File: src/rtl/fetch_pkg.sv
// Shared types and constants for the instruction-fetch sequencer.
package fetch_pkg;

  // REQ: request to be granted. WAIT: granted, awaiting data.
  // DRAIN: awaiting a response that a redirect has made stale.
  typedef enum logic [1:0] {
    REQ   = 2'd0,
    WAIT  = 2'd1,
    DRAIN = 2'd2
  } fetch_state_t;

  localparam logic [31:0] NOP_INSTR = 32'h0000_0013;
  localparam int unsigned PC_STEP   = 4;

endpackage

File: src/rtl/fetch_skid_buf.sv
// One-entry {instr, pc} holding buffer. It catches a response that arrives
// while decode is stalled on a full output slot.
module fetch_skid_buf
  import fetch_pkg::*;
#(
  parameter int WIDTH = 32
) (
  input  logic             clk,
  input  logic             rst,
  input  logic             flush,
  input  logic             load,
  input  logic             pop,
  input  logic [31:0]      d_instr,
  input  logic [WIDTH-1:0] d_pc,
  output logic             valid,
  output logic [31:0]      q_instr,
  output logic [WIDTH-1:0] q_pc
);

  // Occupancy: flush wins, then load, then pop (load and pop never coincide).
  always_ff @(posedge clk) begin
    if (rst)        valid <= 1'b0;
    else if (flush) valid <= 1'b0;
    else if (load)  valid <= 1'b1;
    else if (pop)   valid <= 1'b0;
  end

  // Payload is captured on every load. It is only meaningful while valid.
  always_ff @(posedge clk) begin
    if (rst) begin
      q_instr <= NOP_INSTR;
      q_pc    <= '0;
    end else if (load) begin
      q_instr <= d_instr;
      q_pc    <= d_pc;
    end
  end

endmodule

File: src/rtl/fetch_ctrl.sv
// Instruction-fetch sequencer: owns the fetch PC and keeps at most one
// memory request in flight. It applies redirects and delivers {instr, pc}
// to decode through an output slot backed by a one-entry skid buffer.
module fetch_ctrl
  import fetch_pkg::*;
#(
  parameter int               WIDTH    = 32,
  parameter logic [WIDTH-1:0] RESET_PC = '0
) (
  input  logic             clk,
  input  logic             rst,
  input  logic             stall,
  input  logic             redirect,
  input  logic [WIDTH-1:0] redirect_target,
  output logic             imem_req,
  output logic [WIDTH-1:0] imem_addr,
  input  logic             imem_gnt,
  input  logic             imem_rvalid,
  input  logic [31:0]      imem_rdata,
  output logic             instr_valid,
  output logic [31:0]      instr,
  output logic [WIDTH-1:0] instr_pc
);

  fetch_state_t     state;
  logic [WIDTH-1:0] pc, req_pc, target_al;
  logic             skid_valid;
  logic [31:0]      skid_instr;
  logic [WIDTH-1:0] skid_pc;
  logic             gnt_ok, resp, slot_open, skid_load, skid_pop;
  logic             unused_tgt_lsb;

  // Targets are word aligned. The low two bits are dropped.
  assign target_al      = {redirect_target[WIDTH-1:2], 2'b00};
  assign unused_tgt_lsb = ^redirect_target[1:0];

  // No new request while the skid buffer holds an instruction.
  assign imem_req  = (state == REQ) && !skid_valid;
  assign imem_addr = pc;
  assign gnt_ok    = imem_req && imem_gnt;

  // A response is used only in WAIT. A redirect in the same cycle drops it.
  assign resp      = (state == WAIT) && imem_rvalid && !redirect;
  assign slot_open = !instr_valid || !stall;
  assign skid_load = resp && !slot_open;
  assign skid_pop  = instr_valid && !stall && skid_valid;

  // FSM and PC. A redirect overrides the normal handshake progression.
  always_ff @(posedge clk) begin
    if (rst) begin
      state  <= REQ;
      pc     <= RESET_PC;
      req_pc <= RESET_PC;
    end else if (redirect) begin
      pc <= target_al;
      unique case (state)
        REQ:     state <= gnt_ok      ? DRAIN : REQ;
        WAIT:    state <= imem_rvalid ? REQ   : DRAIN;
        DRAIN:   state <= imem_rvalid ? REQ   : DRAIN;
        default: state <= REQ;
      endcase
    end else begin
      unique case (state)
        REQ: if (gnt_ok) begin
          req_pc <= pc;
          pc     <= pc + WIDTH'(PC_STEP);
          state  <= WAIT;
        end
        WAIT:    if (imem_rvalid) state <= REQ;
        DRAIN:   if (imem_rvalid) state <= REQ;
        default: state <= REQ;
      endcase
    end
  end

  // Output slot. It holds while stalled and refills from skid before taking
  // fresh data. It clears on consumption when nothing replaces it.
  always_ff @(posedge clk) begin
    if (rst) begin
      instr_valid <= 1'b0;
      instr       <= NOP_INSTR;
      instr_pc    <= RESET_PC;
    end else if (redirect) begin
      instr_valid <= 1'b0;
    end else if (slot_open) begin
      if (skid_pop) begin
        instr_valid <= 1'b1;
        instr       <= skid_instr;
        instr_pc    <= skid_pc;
      end else if (resp) begin
        instr_valid <= 1'b1;
        instr       <= imem_rdata;
        instr_pc    <= req_pc;
      end else begin
        instr_valid <= 1'b0;
      end
    end
  end

  fetch_skid_buf #(.WIDTH(WIDTH)) u_skid (
    .clk     (clk),
    .rst     (rst),
    .flush   (redirect),
    .load    (skid_load),
    .pop     (skid_pop),
    .d_instr (imem_rdata),
    .d_pc    (req_pc),
    .valid   (skid_valid),
    .q_instr (skid_instr),
    .q_pc    (skid_pc)
  );

endmodule

File: config.mk
export PLATFORM = ihp-sg13g2
export DESIGN_NAME = fetch_ctrl
export DESIGN_NICKNAME = d
export VERILOG_FILES = /design/src/rtl/fetch_pkg.sv /design/src/rtl/fetch_skid_buf.sv /design/src/rtl/fetch_ctrl.sv
export SDC_FILE = /design/constraint.sdc
export NUM_CORES = 1
export LEC_CHECK = 0
export ABC_AREA = 1
export BUFFER_PORTS_ARGS = -buffer_cell sg13g2_buf_2
export CAP_MARGIN = 10
export CORE_AREA = 18 18 283 286
export DETAILED_ROUTE_END_ITERATION = 10
export DIE_AREA = 0 0 301 304
export GPL_ROUTABILITY_DRIVEN = 0
export PLACE_DENSITY_LB_ADDON = 0.3
export REMOVE_ABC_BUFFERS = 1
export SLEW_MARGIN = 5
export SYNTH_ARGS = -nofsm -noshare
export SYNTH_HDL_FRONTEND = slang
export SYNTH_HIERARCHICAL = 1
export SYNTH_SLANG_ARGS = --single-unit
File: constraint.sdc
create_clock -name clk -period 3.9 [get_ports clk]
set_input_delay 0.195 -clock clk [delete_from_list [all_inputs] [get_ports clk]]
set_output_delay 0.195 -clock clk [all_outputs]
set_load 0.005 [all_outputs]
==> out/qor.csv, run 1 <==
metric;value;unit
status;finished, violations left;
violations;max-fanout violations;
grt_start_max_net_pins;17;
die_w;301;um
drc;0;
setup_ws;0.807;ns
cts_made_buffers;49;
hold_violations;0;
reg2reg_from;imem_addr[3]$_SDFFE_PP0P_;
slew_viol_final;0;
slew_headroom;78.7;%
yosys.cell_types.count;31;
hold_buffers;32;
core_area;0.0700;mm^2
placed_cell_area;0.0200;mm^2
syn_inst;1013;
std_cell_rows;70;
n_tap_cell;0;
synth_top_area_share;54.0;%
power.total;4.83;mW
cts_buffer_depth;3;
synth_seq_area_share;54.0;%
max_freq;323;MHz
ys_seq_elements;192;
die_area;0.0915;mm^2
cts_root_buffer;buf_8;
wl_per_cell;26.0;um
clk_pin_slew_worst_paths;0.03;ns
fin_crit_sh;79.3;%
critPathLaunch;imem_addr[3]$_SDFFE_PP0P_;
viasPerCell;5.27;
fin_hold_ws;0.0451;ns
grt_usage;5.55;%
synthToLayoutAreaGrowth;26.8;%
ff2ff_setup_slack;0.81;ns
crit_top_cell;nor3_2;
start_util;24.9;%
ir_worst_vdd;3320;uV
slowest_stage;nand4_1;
ys_top_cells_by_area;dfrbpq_1 (54%), a21oi_1 (9.5%), nor3_2 (5.2%);
crit_type;flip-flop to flip-flop;
port_buffers;163;
utilization;31.5;%
cts_max_level;5;
cts_resized;0;
rsz0062_at_grt;false;
die_height;304;um
first_iter_violations;208;
yosys_warnings;4;
synth_top_area_cell;dfrbpq_1;
worstPathCellList;nand3_1 -> nor3_2 -> nand4_1 -> nor3_2 -> nand4_1 -> nor3_2 -> nand4_1 -> nor3_2 -> nand4_1 -> nor3_2 -> inv_2 -> nor2_2 -> nand2_2 -> nand2_2 -> nor2_2 -> nor2_2;
path_max_fanout;6;
cts_tree;built;
cts_sinks;192;
grt_first_pass_wirelength;58400;um
reg2regPathDepth;16;
p_per_area;219;mW/mm^2
layoutNonFillerInstCount;1483;
critPathCapture;imem_addr[29]$_SDFFE_PP0P_;
p_leak;3090;nW
tightest_slew;0.533;ns
nets;1555;
drt_first_pass_iters;4;
design_area;0.0221;mm^2
clk_latency;0.38;ns
setup_viol;0;
fanout_violations;1;
fin_tns_setup;0;ns
layout-drive-gt1-share;22.5;%
dp.cells;1401;
routed_wl;38500;um
crit_path_max_incr_delay;0.31;ns
ys.flop_type;dfrbpq_1;
hold_class;primary input to flip-flop;
syn_area_per_cell;17.2;um^2
start_kind;flip-flop;
cap_violations;0;
ios;168;
syn_area;0.0174;mm^2
n_antenna_cell;0;
grt_pass1_vias;8493;
grt_overflow;0;
cp_data_required_time;4.17;ns
fin_skew;0.00498;ns
worstPathArrival;3.36;ns
num_vias;7822;
cp-end-kind;flip-flop;
r2r_end;imem_addr[29]$_SDFFE_PP0P_;
hp-start;redirect_target[4];
preCtsSetupSlack;0.772;ns
postCtsSetupRepairBufs;0;
antenna_found_initial;0;
min_period;3.09;ns
final_antenna_net_count;0;
hpwl;30200;um
-- cell usage after synthesis, drive strengths merged (3+ instances only) --
library cell	count
a21oi	183
nor2	149
nand2	50
nor2b	63
buf	79
nand3	27
inv	53
o21ai	92
mux2	3
a22oi	31
nand4	5
nor3	73
dfrbpq	192
-- layout by cell type, fill, tap and decap left out --
master	instances
nand2_2	2
a221oi_1	2
dlygate4sd3_1	33
inv_1	49
buf_2	163
nor2_2	60
buf_8	33
and2_1	1
o21ai_1	92
a22oi_1	31
tiehi	192
xor2_1	1
a21oi_1	183
buf_16	16
nor3_1	18
inv_4	3
dfrbpq_1	192
nand4_1	5
nor3_2	55
nor2b_1	63
xnor2_1	2
inv_2	1
nand3_1	27
tielo	4
nand2b_1	2
nor4_1	1
nor2_1	89
mux2_1	3
buf_1	112
nand2_1	48
-- cell families (layout without fill, tap and decap cells) --
group | Yosys count | after routing | synth area share, %
buffers and inverters | 133 | 410 | 7.95
XOR/XNOR | 3 | 3 | 0.250
AO/OA/AOI/OAI | 308 | 308 | 16.4
multiplexers | 3 | 3 | 0.313
other | 3 | 196 | 0.125
flip-flops | 192 | 192 | 54.0
AND/OR/NAND/NOR | 371 | 371 | 20.9
-- report_power, final --
part	switching, mW	total [mW]	internal (mW)
Combinational	0.138	0.237	0.0989
Sequential	0.0283	2.74	2.72
Clock	0.631	1.85	1.22
Total	0.797	4.83	4.03
-- worst max-delay path, delay by kind of cell (launching register included) --
family                 cells  cell delay (ns)
buffers and inverters      1             0.08
AND/OR/NAND/NOR           15             2.67
flip-flops                 1             0.24
-- area by class of cell --
type                       instances  area [um^2]
multi-input combinational        685         6600
tie                              196         1420
timing repair buffer             308         2830
clock buffer                      49         1500
sequential                       192         9410
fill                            4683        47900
inverter                          53          307
-- layer usage --
layer   up-vias  track usage, %  routed length [um]
Metal4        2               0                 217
Metal3       44            9.67               18000
Metal5        -               0                 107
Metal2     3428            12.7               20200
Metal1     4348               -                   -
-- registers in the layout (all words and copies together), names as in the netlist --
signal          count
u_skid/valid        1
u_skid/q_pc        32
instr_valid         1
instr_pc           32
u_skid/q_instr     32
instr              32
req_pc             30
state               2
imem_addr          30
-- how the worst min path moves through the flow --
stage	endpoint	slack (ns)	cells after the start
after floorplan	imem_addr[10]$_SDFFE_PP0P_	0.25	1
after global placement	u_skid/q_instr[26]$_SDFFE_PP0P_	0.29	2
after detailed placement	u_skid/q_instr[28]$_SDFFE_PP0P_	0.29	2
after CTS	u_skid/q_instr[4]$_SDFFE_PP1P_	0.001	3
after global routing	imem_addr[10]$_SDFFE_PP0P_	0.02	3
final	imem_addr[4]$_SDFFE_PP0P_	0.05	3
(Power assumes the default switching activity.)
==> run 2: changes to the inputs <==
- clock period: 3.9 -> 2.7 ns (I/O delays scaled with it)
==> run 2 against run 1 <==
The flow still finishes with violations (max-fanout violations). Die area stayed put. Sequential share of layout area is 1.1 points lower. Hold slack worse by 0.015 ns. First-iteration DRC count is 75% higher. Combinational power is 55% higher. Utilization is 0.82 points higher. Critical endpoint is now imem_addr[30]$_SDFFE_PP0P_. Largest cell class unchanged.
==> out/qor.csv, run 2 (synthesized netlist as in run 1, its figures left out) <==
metric;value;unit;change
status;finished, violations left;;unchanged
violations;max-fanout violations;;unchanged
antenna_found_initial;0;;unchanged
cts_max_level;5;;unchanged
fin_hold_ws;0.0304;ns;was 0.0451 ns
fill_cells;4620;;was 4,683
cp-end-kind;flip-flop;;unchanged
worstPathCellList;nand3_1 -> nor3_2 -> nand4_1 -> buf_2 -> nor3_2 -> nand4_1 -> nor3_2 -> nand4_1 -> buf_2 -> nor3_2 -> nand4_1 -> buf_1 -> nor2_1 -> nand2_1 -> xnor2_1 -> nand2_1 -> a21oi_1;;was nand3_1 -> nor3_2 -> nand4_1 -> nor3_2 -> nand4_1 -> nor3_2 -> nand4_1 -> nor3_2 -> nand4_1 -> nor3_2 -> inv_2 -> nor2_2 -> nand2_2 -> nand2_2 -> nor2_2 -> nor2_2
switchingPower;1.17;mW;was 797 uW
ios;168;;unchanged
first_iter_violations;365;;was 208
fin_crit_sh;91.9;%;was 79.3%
holdPathStages;3;;unchanged
hp-start;rst;;was redirect_target[4]
cts_sinks;192;;unchanged
die_w;301;um;unchanged
grt_overflow;0;;unchanged
hold_end;instr[0]$_SDFFE_PP1P_;;was imem_addr[4]$_SDFFE_PP0P_
multi_input_area;0.00660;mm^2;unchanged
worstPathArrival;2.73;ns;was 3.36 ns
std_cell_rows;70;;unchanged
grt_first_pass_wirelength;60500;um;was 58,400 um
hpwl;30800;um;was 30,200 um
clk_latency;0.38;ns;about the same
seqPwrFrac;56.5;%;was 56.8%
p_leak;3070;nW;was 3090 nW
layout-drive-gt1-share;22.4;%;was 22.5%
switching_share;16.6;%;was 16.5%
clkPwrFrac;38.2;%;was 38.3%
seq_area;0.00941;mm^2;about the same
viasPerCell;5.28;;was 5.27
dp.cells;1408;;was 1,401
die_area;0.0915;mm^2;unchanged
ir_worst_vdd;3150;uV;was 3320 uV
cts_buffer_depth;3;;unchanged
p_int;5.85;mW;was 4.03 mW
synthToLayoutAreaGrowth;30.1;%;was 26.8%
crit_type;flip-flop to flip-flop;;unchanged
cp_data_required_time;2.95;ns;was 4.17 ns
path_max_fanout;6;;unchanged
wl_per_cell;26.0;um;about the same
hold_class;primary input to flip-flop;;unchanged
crit_path_max_incr_delay;0.22;ns;was 0.31 ns
final_antenna_net_count;0;;unchanged
drc;0;;unchanged
cts_made_buffers;49;;unchanged
fin_skew;0.00530;ns;was 0.00498 ns
hold_violations;0;;unchanged
final_cell_mix;tiehi (192), dfrbpq_1 (191), a21oi_1 (183);;was dfrbpq_1 (192), tiehi (192), a21oi_1 (183)
combPwrFrac;5.2;%;was 4.9%
r2r_end;imem_addr[30]$_SDFFE_PP0P_;;was imem_addr[29]$_SDFFE_PP0P_
max_freq;403;MHz;was 323 MHz
n_antenna_cell;0;;unchanged
clk_pin_slew_worst_paths;0.03;ns;about the same
num_vias;8069;;was 7,822
cts_tree;built;;unchanged
fin_tns_setup;0;ns;unchanged
core_area;0.0700;mm^2;unchanged
port_buffers;163;;unchanged
n_tap_cell;0;;unchanged
start_kind;flip-flop;;unchanged
tightest_slew;0.551;ns;was 0.533 ns
reg2regPathDepth;17;;was 16
layoutNonFillerInstCount;1528;;was 1,483
cts_root_buffer;buf_8;;unchanged
grt_usage;5.75;%;was 5.55%
path_buf_inv;3;;was 1
cap_violations;0;;unchanged
min_period;2.48;ns;was 3.09 ns
setup_viol;0;;unchanged
p_per_area;310;mW/mm^2;was 219 mW/mm^2
start_util;24.9;%;unchanged
grt_start_max_net_pins;17;;unchanged
power.total;7.02;mW;was 4.83 mW
die_height;304;um;unchanged
nets;1600;;was 1,555
slew_headroom;78.0;%;was 78.7%
drt_first_pass_iters;6;;was 4
routed_wl;39700;um;was 38,500 um
worst_path_dominant_cell_family;simple AND/OR/NAND/NOR gates;;unchanged
fanout_violations;1;;unchanged
slowest_stage;nand4_1;;unchanged
ff2ff_setup_slack;0.22;ns;was 0.81 ns
utilization;32.4;%;was 31.5%
final_common_cell;tiehi;;
slew_viol_final;0;;unchanged
grt_pass1_vias;8753;;was 8,493
reg2reg_from;imem_addr[2]$_SDFFE_PP0P_;;was imem_addr[3]$_SDFFE_PP0P_
-- run 2: worst max path at each step --
stage                         startpoint                         end  slack [ns]  cells past startpoint
2_1_floorplan   instr_valid$_SDFFE_PP0P_       instr[0]$_SDFFE_PP1P_       -4.49                      6
3_3_place_gp   imem_addr[2]$_SDFFE_PP0P_  imem_addr[29]$_SDFFE_PP0P_        0.05                     16
3_5_place_dp   imem_addr[2]$_SDFFE_PP0P_  imem_addr[29]$_SDFFE_PP0P_       -0.02                     16
4_1_cts        imem_addr[2]$_SDFFE_PP0P_  imem_addr[29]$_SDFFE_PP0P_        0.05                     16
5_1_grt        imem_addr[2]$_SDFFE_PP0P_  imem_addr[30]$_SDFFE_PP0P_       -0.03                     17
6_report       imem_addr[2]$_SDFFE_PP0P_  imem_addr[30]$_SDFFE_PP0P_        0.22                     17
-- run 2: through the flow --
step	setup slack (ns)	cell area [um^2]
global route	-0.0332	22600
global placement	0.0463	20100
CTS	0.0483	22600
detailed placement	-0.0167	20100
finish	0.218	22600
floorplan	-4.49	17700
-- run 2: cell type report --
type / count / area share (%)
sequential: 192 / 41.5
inverter: 53 / 1.35
multi-input combinational: 685 / 29.1
timing repair buffer: 353 / 15.0
clock buffer: 49 / 6.64
tie: 196 / 6.28
-- run 2: power groups by stage --
stage	clock (mW)	sequential, mW	combinational [mW]
after global placement	0	4.00	0.318
after detailed placement	0	4.00	0.318
after floorplan	0	3.99	0.160
after global routing	2.89	3.97	0.418
final	2.68	3.97	0.368
after CTS	2.77	3.96	0.373
-- run 2: per-layer routing --
| metal | vias to the layer above | wire, um | track usage [%] |
|---|---|---|---|
| Metal1 | 4440 | - | - |
| Metal5 | - | 0 | 0 |
| Metal3 | 60 | 19000 | 10.2 |
| Metal2 | 3569 | 20200 | 13.0 |
| Metal4 | 0 | 459 | 0 |
-- run 2: what timing repair did --
| action | 4_1_cts | 5_1_grt |
|---|---|---|
| gates cloned | 0 | 0 |
| gates resized for setup | 0 | 1 |
| pin swaps | 0 | 4 |
| endpoints found under the hold margin | 85 | 0 |
| setup endpoints to repair | 3 | 8 |
| hold buffers | 58 | 0 |
| setup buffers | 1 | 12 |
-- run 2: worst register-to-register path, stage delays in order (launching register included) --
cell and delay, ns:
dfrbpq_2 0.21, nand3_1 0.17, nor3_2 0.13, nand4_1 0.14, buf_2 0.12, nor3_2 0.15, nand4_1 0.22, nor3_2 0.14
nand4_1 0.11, buf_2 0.11, nor3_2 0.16, nand4_1 0.19, buf_1 0.13, nor2_1 0.09, nand2_1 0.08, xnor2_1 0.08
nand2_1 0.06, a21oi_1 0.07
